===== src/rtl/seq_phase_sequencer.sv =====
// Phase-strobe cycle controller and architectural PC owner for the Y86-64 sequential core.
// Optional single-step pause after each instruction: define SEQ_PHASE_SEQUENCER_STEP_EN.
module seq_phase_sequencer #(
  parameter logic [63:0] RESET_PC    = 64'd1,
  parameter int unsigned PHASE_TICKS = 1,
  parameter int unsigned CNT_W       = 32
) (
  input  logic             clk,
  input  logic             rst_n,
  input  logic             start,
  input  logic             halt,
  input  logic             imem_error,
  input  logic             dmem_error,
  input  logic [63:0]      updated_pc,
  output logic             flag_1,
  output logic             flag_2,
  output logic             flag_3,
  output logic             pc_clk,
  output logic [63:0]      pc,
  output logic [2:0]       stat,
  output logic             running,
  output logic [CNT_W-1:0] instr_count
`ifdef SEQ_PHASE_SEQUENCER_STEP_EN
  ,
  input  logic             step
`endif
);

  localparam int TICK_W = (PHASE_TICKS > 1) ? $clog2(PHASE_TICKS) : 1;
  localparam logic [TICK_W-1:0] LAST_TICK = TICK_W'(PHASE_TICKS - 1);

  localparam logic [2:0] STAT_AOK = 3'd1;
  localparam logic [2:0] STAT_HLT = 3'd2;
  localparam logic [2:0] STAT_ADR = 3'd3;

  typedef enum logic [3:0] {
    S_IDLE,
    S_F_HI,
    S_F_LO,
    S_E_HI,
    S_P_LO,
    S_E_LO,
    S_W_HI,
    S_W_LO,
    S_P_HI,
    S_LATCH,
    S_DONE
`ifdef SEQ_PHASE_SEQUENCER_STEP_EN
    ,
    S_PAUSE
`endif
  } state_t;

  state_t             state_q, state_d;
  logic [TICK_W-1:0]  tick_q, tick_d;
  logic [2:0]         stat_q, stat_d;
  logic               last_tick;
  logic               flag_1_q, flag_2_q, flag_3_q, pc_clk_q, running_q;
  logic [63:0]        pc_q;
  logic [CNT_W-1:0]   instr_count_q;

  always_comb begin
    state_d   = state_q;
    stat_d    = stat_q;
    last_tick = (tick_q == LAST_TICK);
    case (state_q)
      S_IDLE: if (start) state_d = S_F_HI;
      S_F_HI: if (last_tick) state_d = S_F_LO;
      S_F_LO: begin
        if (last_tick) begin
          if (imem_error) begin
            state_d = S_DONE;
            stat_d  = STAT_ADR;
          end else if (halt) begin
            state_d = S_DONE;
            stat_d  = STAT_HLT;
          end else begin
            state_d = S_E_HI;
          end
        end
      end
      S_E_HI: if (last_tick) state_d = S_P_LO;
      S_P_LO: if (last_tick) state_d = S_E_LO;
      S_E_LO: begin
        if (last_tick) begin
          if (dmem_error) begin
            state_d = S_DONE;
            stat_d  = STAT_ADR;
          end else begin
            state_d = S_W_HI;
          end
        end
      end
      S_W_HI: if (last_tick) state_d = S_W_LO;
      S_W_LO: if (last_tick) state_d = S_P_HI;
      S_P_HI: if (last_tick) state_d = S_LATCH;
`ifdef SEQ_PHASE_SEQUENCER_STEP_EN
      S_LATCH: state_d = S_PAUSE;
      S_PAUSE: if (step) state_d = S_F_HI;
`else
      S_LATCH: state_d = S_F_HI;
`endif
      S_DONE:  state_d = S_DONE;
      default: state_d = S_IDLE;
    endcase
    // Restart the tick count on every state change; LATCH always leaves after one cycle.
    tick_d = (state_d == state_q && !last_tick) ? tick_q + 1'b1 : '0;
  end

  always_ff @(posedge clk or negedge rst_n) begin
    if (!rst_n) begin
      state_q       <= S_IDLE;
      tick_q        <= '0;
      stat_q        <= STAT_AOK;
      flag_1_q      <= 1'b0;
      flag_2_q      <= 1'b0;
      flag_3_q      <= 1'b0;
      pc_clk_q      <= 1'b1;
      running_q     <= 1'b0;
      pc_q          <= RESET_PC;
      instr_count_q <= '0;
    end else begin
      state_q   <= state_d;
      tick_q    <= tick_d;
      stat_q    <= stat_d;
      // Strobes are decoded from the next state so they align with the state register.
      flag_1_q  <= (state_d == S_F_HI);
      flag_2_q  <= (state_d == S_E_HI) || (state_d == S_P_LO);
      flag_3_q  <= (state_d == S_W_HI);
      pc_clk_q  <= !((state_d == S_P_LO) || (state_d == S_E_LO) ||
                     (state_d == S_W_HI) || (state_d == S_W_LO));
      running_q <= (state_d != S_IDLE) && (state_d != S_DONE);
      if (state_q == S_LATCH) begin
        pc_q          <= updated_pc;
        instr_count_q <= instr_count_q + 1'b1;
      end
    end
  end

  assign flag_1      = flag_1_q;
  assign flag_2      = flag_2_q;
  assign flag_3      = flag_3_q;
  assign pc_clk      = pc_clk_q;
  assign running     = running_q;
  assign pc          = pc_q;
  assign stat        = stat_q;
  assign instr_count = instr_count_q;

endmodule


===== config.mk =====
export PLATFORM = ihp-sg13g2
export DESIGN_NAME = seq_phase_sequencer
export DESIGN_NICKNAME = d
export VERILOG_FILES = /design/src/rtl/seq_phase_sequencer.sv
export SDC_FILE = /design/constraint.sdc
export NUM_CORES = 1
export LEC_CHECK = 0
export BUFFER_PORTS_ARGS = -buffer_cell sg13g2_buf_2
export CORE_MARGIN = 18
export CORE_UTILIZATION = 50
export DETAILED_ROUTE_END_ITERATION = 8
export PLACE_DENSITY = 0.87
export SKIP_CTS_REPAIR_TIMING = 1
export SYNTH_ARGS = -nofsm -noshare
export SYNTH_HDL_FRONTEND = slang
export SYNTH_SLANG_ARGS = --single-unit

===== constraint.sdc =====
create_clock -name clk -period 1.58 [get_ports clk]
set_clock_uncertainty 0.05 [all_clocks]
set_input_delay 0.158 -clock clk [delete_from_list [all_inputs] [get_ports clk]]
set_output_delay 0.158 -clock clk [all_outputs]
set_load 0.01 [all_outputs]

; ---- Word-level counts from Yosys, hierarchy flattened
; Index checks and enable logic that the tools add are counted.
[op_classes]
add_sub_neg = 2
n_eq_ne = 22
mux = 20
reduce_logical = 11
[ops]
columns = op, count
row1 = 4-bit two-way mux, 12
row2 = 4-bit case mux with 11 select lines, 1
row3 = "32-bit by 1-bit adder with 32-bit output, second input constant", 1
row4 = "4-bit by 3-bit equality test with 1-bit output, second input constant", 8
row5 = 3-bit two-way mux, 5
row6 = "4-bit by 2-bit equality test with 1-bit output, second input constant", 3
row7 = "4-bit equality test, second input constant", 3
row8 = "4-bit by 1-bit equality test with 1-bit output, second input constant", 2
row9 = "2-bit != test, second input constant", 3
row10 = 3-bit case mux with 2 select lines, 1
row11 = 5-bit AND reduction, 1
row12 = 4-bit equality test, 1
row13 = 4-bit logical NOT, 1
row14 = 1-bit logical OR, 4
row15 = "4-bit != test, second input constant", 1
row16 = 4-bit nonzero test, 1
row17 = "3-bit != test, second input constant", 1
row18 = 1-bit logical AND, 2
row19 = 2-bit nonzero test, 1
row20 = "1-bit adder, second input constant", 1
row21 = 1-bit logical NOT, 1
row22 = 1-bit two-way mux, 1
[totals]
regBits = 109
inputBits = 70
output_inout_bits = 104
elab_cells = 65

; ---- Longest topological paths before layout
; Gate-level depths: netlist of run 1.
[logic_depth]
ltp_word = 9
depth_mapped = 8
depth_no_buf = 4

; ---- Worst setup path after synthesis of run 1
; OpenSTA, ideal clock, no wires.
[synth_path]
path_kind = reg2reg
startpoint = register state_q[2]
endpoint = register instr_count_q[20], in the netlist instr_count[20]
setup_ns = 0.124
arrival_ns = 1.064
required_time_ns = 1.406
slack_ns = 0.342
path_stages_with_launch = 7
n_path_buf = 2
synth_period_minus_slack_ns = 1.238
path_cell_list = dfrbpq_1 > buf_16 > nand2b_2 > nor4_2 > buf_8 > nand4_1 > xnor2_1
[synth_between]
elab_chain_cells = 1
[synth_lines]
columns = element, line_no
row1 = from (decl), 54  ; state_t state_q, state_d;
row2 = from (signal assigned), 123  ; state_q <= state_d;
row3 = 4-bit equality test, 133  ; if (state_q == S_LATCH) begin
row4 = to (signal assigned), 135  ; instr_count_q <= instr_count_q + 1'b1;
row5 = to (decl), 60  ; logic [CNT_W-1:0] instr_count_q;
; No other way between the ends.
; A chain may end at the register's enable or synchronous reset.

; ---- Worst setup path in the final report of run 1
[layout_path]
startpoint = register state_q[1]
endpoint = register pc_q[55], in the netlist pc[55]
[layout_between]
elab_chain_cells = 1
[layout_lines]
columns = element, line_no
row1 = 4-bit equality test, 133
row2 = to (signal assigned), 134  ; pc_q <= updated_pc;
row3 = to (decl), 59  ; logic [63:0] pc_q;
; No other way between the ends.

==> results.toml, run 1 <==
[outcome]
status = "finished, violations left"
violations = "fanout limit"

[final_layout]
final_util_pct = 71.3
num_antenna_cells = 0
multi_input_area_um2 = 2660
regArea_um2 = 5240
nFillCells = 624
layout-drive-gt1-share_pct = 31.7
final_common_cell = "buf_2"
area_delta_synth_final_pct = 39.0
nets = 682
layout_common_cells = "buf_2, dfrbpq_1, dlygate4sd3_1, mux2_1, buf_1"
fin_cells = 615
final_cell_area_um2 = 11300

[grt]
grt_max_degree = 17
track_usage_pct = 8.68
antenna_found_initial = 0
grt_pass1_vias = 3489
grt_pass1_wl_um = 25400
grt-ovfl-total = 0

[synthesis]
syn_nets = 404
synth_mux_area_share_pct = 14.5
synth_comb_area_leader = "multiplexers"
ys_seq_area_share_pct = 64.4
yosysWarnings = 1
netlist_area_um2 = 8140
synth_simple_gate_area_share_pct = 10.8
synth_seq_cells = 107
synth_area_per_cell_um2 = 24.4
syn_inst = 334
synthDistinctLibCells = 31
synth_xor_area_share_pct = 5.71
synth-compound-area-share_pct = 1.69

[clock_tree]
cts_root_buffer = "buf_4"
htreeDepth = 4
path_clk_slew_ns = 0.04
clock_tree.buffer_depth = 2
cts_tree = "done"
cts_made_buffers = 17
clock_latency_ns = 0.33
cts.sinks = 107

[critical_path]
critPathKind = "flip-flop to flip-flop"
path_max_fanout = 8
reg2regPathDepth = 5
crit_required_ns = 1.74
critPathLaunchType = "flip-flop"
arrival_ns = 1.61
end_kind = "flip-flop"

[sta]
min_period_ns = 1.44
setup_viol = 0
timing.fmax_ghz = 0.693
drv_fanout = 1
drv_slew = 0
tns_ns = 0
worst_slew_pin_slew_ns = 0.363
relSlewSlack_pct = 85.5
timing.final.ws_setup_ns = 0.138
rsz0062_at_grt = "false"
fin_crit_sh_pct = 91.3
hold_violations = 0

[die]
io_pins = 174
die_w_um = 164
tapCellCount = 0
die_h_um = 164
initial_utilization_pct = 51.3
rows = 33
dieArea_um2 = 26800
core_um2 = 15900

[drt]
final_antenna_net_count = 0
wl_metal2_um = 12000
route.metal3.wl_um = 7380
wirelength_um = 20200
avgRoutedWirePerCell_um = 32.9
drtIter0Drc = 224
via_per_inst = 6.03
drc = 0
wl_metal4_um = 822
vias = 3709
dr.pass1.iters = 4

[pwr]
seq_power_share_pct = 59.3
p_int_mw = 7.00
p_leak_nw = 393
p_clk_share_pct = 15.6
vdd_drop_max_uv = 11400
p_sw_mw = 2.09
p_comb_share_pct = 25.2
swShare_pct = 23.0
p_per_area_nw_per_um2 = 803

[placed_design]
io_buffer_count = 172
placedCellCount = 527
place_hpwl_um = 13800
place.gp.congestion = 0.504
postPlaceCellArea_um2 = 9820
pre_cts_slack_ns = 0.182

[flow_run]
maxCapViolCount = 0

[min_path]
hold_path.class = "input pin to flip-flop"
min_path_cells = 4
state kept, by name, indices dropped and copies added, names as in the netlist:
register,cells
running,1
pc_clk,1
flag_1,1
flag_2,1
stat,2
flag_3,1
instr_count,32
state_q,4
pc,64
cells by family after synthesis:
family | Yosys count
flip-flops | 107
XOR/XNOR | 32
AND/OR/NAND/NOR | 90
buffers and inverters | 25
AO/OA/AOI/OAI | 14
multiplexers | 65
other | 1
through the flow:
step / total power, mW / hold WS [ns]
after floorplan: 6.40 / 0.164
final: 9.09 / 0.0411
after CTS: 8.89 / -0.0938
after global routing: 9.44 / 0.0119
after detailed placement: 7.47 / 0.218
after global placement: 7.38 / 0.221
per-layer routing:
| metal | vias up | GRT usage, % | part of all wire, % |
|---|---|---|---|
| Metal5 | - | 0 | 0.0099 |
| Metal2 | 1777 | 23.6 | 59 |
| Metal1 | 1818 | - | - |
| Metal4 | 2 | 0.327 | 4.1 |
| Metal3 | 112 | 12.2 | 36 |
area by class of cell:
class                      instances  area share, %
tie                                1         0.0641
multi-input combinational        201           23.5
inverter                           6          0.289
timing repair buffer             278           26.1
sequential                       107           46.3
clock inverter                     5          0.241
clock buffer                      17           3.46
final timing paths:
path,start,endpoint,slack (ns)
worst max-delay path,state_q[1],pc[55],0.14
worst min-delay path,start,flag_1,0.04
worst max register to register,state_q[1],pc[55],0.14
worst min register to register,instr_count[31],instr_count[31],0.23
max in group asynchronous,rst_n,pc[34],0.92
min in group asynchronous,rst_n,pc[47],0.17
worst max-delay path, cell delays in order, from the launching register on:
cell,delay (ns)
dfrbpq_1,0.23
nand2b_1,0.17
or2_1,0.21
buf_1,0.19
buf_1,0.24
mux2_1,0.23
cells in the mapped netlist:
master,instances,share of area (%)
a21o_1,2,0.31
a21oi_1,5,0.56
a22oi_1,2,0.27
and2_1,10,1.1
and3_1,3,0.47
buf_1,13,1.2
buf_16,1,0.56
buf_2,4,0.45
buf_8,1,0.29
dfrbpq_1,107,64
inv_1,6,0.40
mux2_1,65,14
nand2_1,9,0.80
nand2b_1,4,0.45
nand2b_2,1,0.18
nand3_1,12,1.3
nand3b_1,1,0.16
nand4_1,18,2.4
nor2_1,7,0.62
nor2_2,1,0.13
nor2b_1,4,0.45
nor3_1,4,0.45
nor4_1,8,1.1
nor4_2,1,0.27
o21ai_1,5,0.56
or2_1,5,0.56
or3_1,1,0.16
or4_1,1,0.18
tielo,1,0.089
xnor2_1,23,4.1
xor2_1,9,1.6
power groups by stage:
stage | clock (mW) | sequential, mW | combinational (mW)
6_report | 1.41 | 5.39 | 2.29
5_1_grt | 1.54 | 5.45 | 2.45
4_1_cts | 1.43 | 5.33 | 2.13
3_5_place_dp | 0 | 5.36 | 2.11
3_3_place_gp | 0 | 5.32 | 2.05
2_1_floorplan | 0 | 5.47 | 0.927
Note: power is estimated with default switching activity, not from simulation.
==> run 2: changes to the inputs <==
Settings changed: CORE_MARGIN 18 to not set, PLACE_DENSITY 0.87 to 0.81.
==> results.toml, run 2 (synthesis gave the netlist of run 1 again) <==
[critical_path]
crit_required_ns = 1.74
slowest_delay_ns = 0.23
arrival_ns = 1.54
reg2regPathDepth = 5
end_kind = "flip-flop"
critPathLaunchType = "flip-flop"
cp_cell_sequence = "nand2b_1 -> or2_1 -> buf_4 -> buf_1 -> mux2_1"
path_max_fanout = 8
critPathKind = "flip-flop to flip-flop"
crit_path_top_delay_cell = "dfrbpq_1"

[die]
die_h_um = 163
dieArea_um2 = 26400
io_pins = 174
tapCellCount = 0
die_w_um = 163
rows = 33
initial_utilization_pct = 51.3
core_um2 = 15900

[grt]
grt_pass1_vias = 3540
antenna_found_initial = 0
grt_pass1_wl_um = 25900
track_usage_pct = 8.72
grt-ovfl-total = 0
grt_max_degree = 17

[sta]
hold_violations = 0
rsz0062_at_grt = "false"
drv_fanout = 1
min_period_ns = 1.38
tns_ns = 0
relSlewSlack_pct = 88.2
fin_crit_sh_pct = 87.6
timing.fmax_ghz = 0.723
worst_slew_pin_slew_ns = 0.295
setup_viol = 0
timing.final.ws_setup_ns = 0.196
drv_slew = 0
hold_ws_ns = 0.0326

[placed_design]
io_buffer_count = 172
place.gp.congestion = 0.509
place_hpwl_um = 13800
postPlaceCellArea_um2 = 9840
pre_cts_slack_ns = 0.163
placedCellCount = 530

[clock_tree]
clock_latency_ns = 0.33
htreeDepth = 4
cts_made_buffers = 17
path_clk_slew_ns = 0.04
cts.sinks = 107
cts_root_buffer = "buf_4"
cts_tree = "done"
clock_tree.buffer_depth = 2

[drt]
vias = 3616
drc = 0
dr.pass1.iters = 4
wirelength_um = 19000
drtIter0Drc = 224
via_per_inst = 5.83
final_antenna_net_count = 0
avgRoutedWirePerCell_um = 30.7

[final_layout]
layout-drive-gt1-share_pct = 31.9
nFillCells = 645
fin_cells = 620
largest_reg_flops = 64
final_common_cell = "buf_2"
layout_common_cells = "buf_2, dfrbpq_1, dlygate4sd3_1, mux2_1, buf_1"
area_delta_synth_final_pct = 39.5
nets = 687
final_util_pct = 71.6
num_antenna_cells = 0
final_cell_area_um2 = 11400

[pwr]
p_leak_nw = 385
finalPower_mw = 8.99
p_per_area_nw_per_um2 = 792
vdd_drop_max_uv = 7730

[min_path]
hold_path.class = "input pin to asynchronous set/reset pin"

[flow_run]
maxCapViolCount = 0

[outcome]
violations = "fanout limit"
status = "finished, violations left"
[run 2: area by class of cell]
cell class | count | area [µm²] | area share [%]
timing repair buffer | 283 | 3000 | 26.4
clock inverter | 5 | 27.2 | 0.240
tie | 1 | 7.26 | 0.0639
clock buffer | 17 | 392 | 3.45
inverter | 6 | 32.7 | 0.288
sequential | 107 | 5240 | 46.2
multi-input combinational | 201 | 2660 | 23.4
[run 2: final timing paths]
kind                           startpoint  slack [ns]        endpoint
max                            state_q[1]        0.20          pc[14]
min                                 rst_n        0.03          pc[63]
max reg2reg                    state_q[1]        0.20          pc[14]
min reg2reg                instr_count[1]        0.24  instr_count[1]
max in group asynchronous           rst_n        0.93          pc[20]
min in group clk                    start        0.04          flag_1
[run 2: critical path, delay by kind of cell (launching register included)]
kind                   cells  cell delay [ns]
buffers and inverters      2             0.38
AND/OR/NAND/NOR            2             0.39
multiplexers               1             0.22
flip-flops                 1             0.23
[run 2: metal layers]
layer,global-route usage (%),wire [µm]
Metal2,24.1,11100
Metal3,12.1,7150
Metal5,0,0
Metal4,0.0694,781
[run 2: where the power goes]
group / internal [mW] / total [mW] / switching, mW
Sequential: 4.98 / 5.36 / 0.384
Combinational: 1.25 / 2.23 / 0.974
Clock: 0.773 / 1.40 / 0.628
==> run 3: changes to the inputs <==
Settings changed: CELL_PAD_IN_SITES_DETAIL_PLACEMENT set to 1, CELL_PAD_IN_SITES_GLOBAL_PLACEMENT set to 2, CORE_UTILIZATION 50 to 35, PLACE_DENSITY 0.81 to not set, PLACE_DENSITY_LB_ADDON set to 0.1.
==> results.toml, run 3 (synthesis gave the netlist of run 1 again) <==
[grt]
grt_pass1_wl_um = 27700
antenna_found_initial = 0
grt_pass1_vias = 3652
grt-ovfl-total = 0
track_usage_pct = 7.02
grt_max_degree = 17

[die]
die_w_um = 188
io_pins = 174
initial_utilization_pct = 36.3
dieArea_um2 = 35200
tapCellCount = 0
rows = 39
core_um2 = 22400
die_h_um = 188

[sta]
min_period_ns = 1.43
timing.fmax_ghz = 0.699
fin_crit_sh_pct = 90.5
worst_slew_pin_slew_ns = 0.315
relSlewSlack_pct = 87.4
rsz0062_at_grt = "false"
hold_violations = 0
hold_ws_ns = 0.0133
drv_slew = 0
tns_ns = 0
setup_viol = 0
drv_fanout = 1

[clock_tree]
cts_root_buffer = "buf_8"
clock_tree.buffer_depth = 2
clock_latency_ns = 0.29
cts_made_buffers = 17
htreeDepth = 4
path_clk_slew_ns = 0.03
cts.sinks = 107
cts_tree = "done"

[placed_design]
postPlaceCellArea_um2 = 9840
place.gp.congestion = 0.564
place_hpwl_um = 14800
io_buffer_count = 172

[drt]
final_antenna_net_count = 0
drtIter0Drc = 132
drc = 0
via_per_inst = 5.80
wirelength_um = 19900
dr.pass1.iters = 4
wl_metal2_um = 11100
avgRoutedWirePerCell_um = 33.3
route.metal3.wl_um = 8660
vias = 3466
wl_metal4_um = 169

[final_layout]
regArea_um2 = 5240
layout_common_cells = "buf_2, dfrbpq_1, mux2_1, dlygate4sd3_1, buf_1"
largest_reg_flops = 64
layout-drive-gt1-share_pct = 32.9
final_cell_area_um2 = 11400
multi_input_area_um2 = 2660
nets = 665
final_common_cell = "buf_2"
nFillCells = 1381
area_delta_synth_final_pct = 40.2
num_antenna_cells = 0

[critical_path]
critPathKind = "flip-flop to flip-flop"
critPathLaunchType = "flip-flop"
crit_required_ns = 1.70
slowest_delay_ns = 0.30
end_kind = "flip-flop"
r2r_setup_slack_ns = 0.15
crit_path_top_delay_cell = "nor4_2"
critPathLaunch = "state_q[0]"
arrival_ns = 1.55
r2r-start = "state_q[0]"
cp-endpoint = "instr_count[21]"
worst_r2r_endpoint = "instr_count[21]"
reg2regPathDepth = 5
path_max_fanout = 7
cp_cell_sequence = "nand2b_1 -> nor4_2 -> buf_1 -> nand4_1 -> xnor2_1"

[pwr]
vdd_drop_max_uv = 7920
finalPower_mw = 9.84
p_leak_nw = 737
p_per_area_nw_per_um2 = 862

[outcome]
violations = "fanout limit"
status = "finished, violations left"

[min_path]
hold_path.class = "input pin to flip-flop"

[flow_run]
maxCapViolCount = 0
run 3: cell types whose count changed in the layout (fill, tap and decap cells not counted):
| cell | change |
|---|---|
| buf_2 | -2 |
| buf_16 | +16 |
| buf_1 | -4 |
| buf_4 | -1 |
| dlygate4sd3_1 | -17 |
| buf_8 | -14 |
run 3: worst min-delay path by stage:
stage	from	end	depth (start not counted)
2_1_floorplan	dmem_error	flag_3	1
4_1_cts	updated_pc[0]	pc[0]	2
3_5_place_dp	instr_count[31]	instr_count[31]	1
3_3_place_gp	instr_count[31]	instr_count[31]	1
5_1_grt	updated_pc[63]	pc[63]	2
6_report	updated_pc[53]	pc[53]	2
run 3: area by class of cell:
type	count	area share, %
Tie cell	1	0.0636
Sequential cell	107	45.9
Multi-Input combinational cell	201	23.3
Inverter	6	0.286
Clock inverter	5	0.238
Timing Repair Buffer	261	23.6
Clock buffer	17	6.57
run 3: where the power goes:
| group | internal (mW) | switching, mW | total [mW] |
|---|---|---|---|
| sequential | 4.99 | 0.351 | 5.34 |
| clock | 1.52 | 0.772 | 2.30 |
| combinational | 1.23 | 0.970 | 2.20 |
run 3: stage by stage:
step	worst slack [ns]	cells	utilization, %
after floorplan	0.342	334	-
after global routing	0.0115	598	50.9
final	0.150	598	50.9
after global placement	0.214	527	43.8
after CTS	0.124	549	47.3
after detailed placement	0.129	527	43.8
run 3: layer usage:
| metal | track usage, % | vias to the layer above | part of all wire, % |
|---|---|---|---|
| Metal2 | 17.5 | 1656 | 56 |
| Metal1 | - | 1788 | - |
| Metal3 | 11.2 | 22 | 44 |
| Metal4 | 0 | 0 | 0.85 |
| Metal5 | 0 | - | 0 |
run 3: worst max-delay path: cells and delay by family, from the launching register on:
family / cells / cell delay (ns)
simple gates: 3 / 0.67
buf+inv: 1 / 0.22
flops: 1 / 0.24
xor+xnor: 1 / 0.12
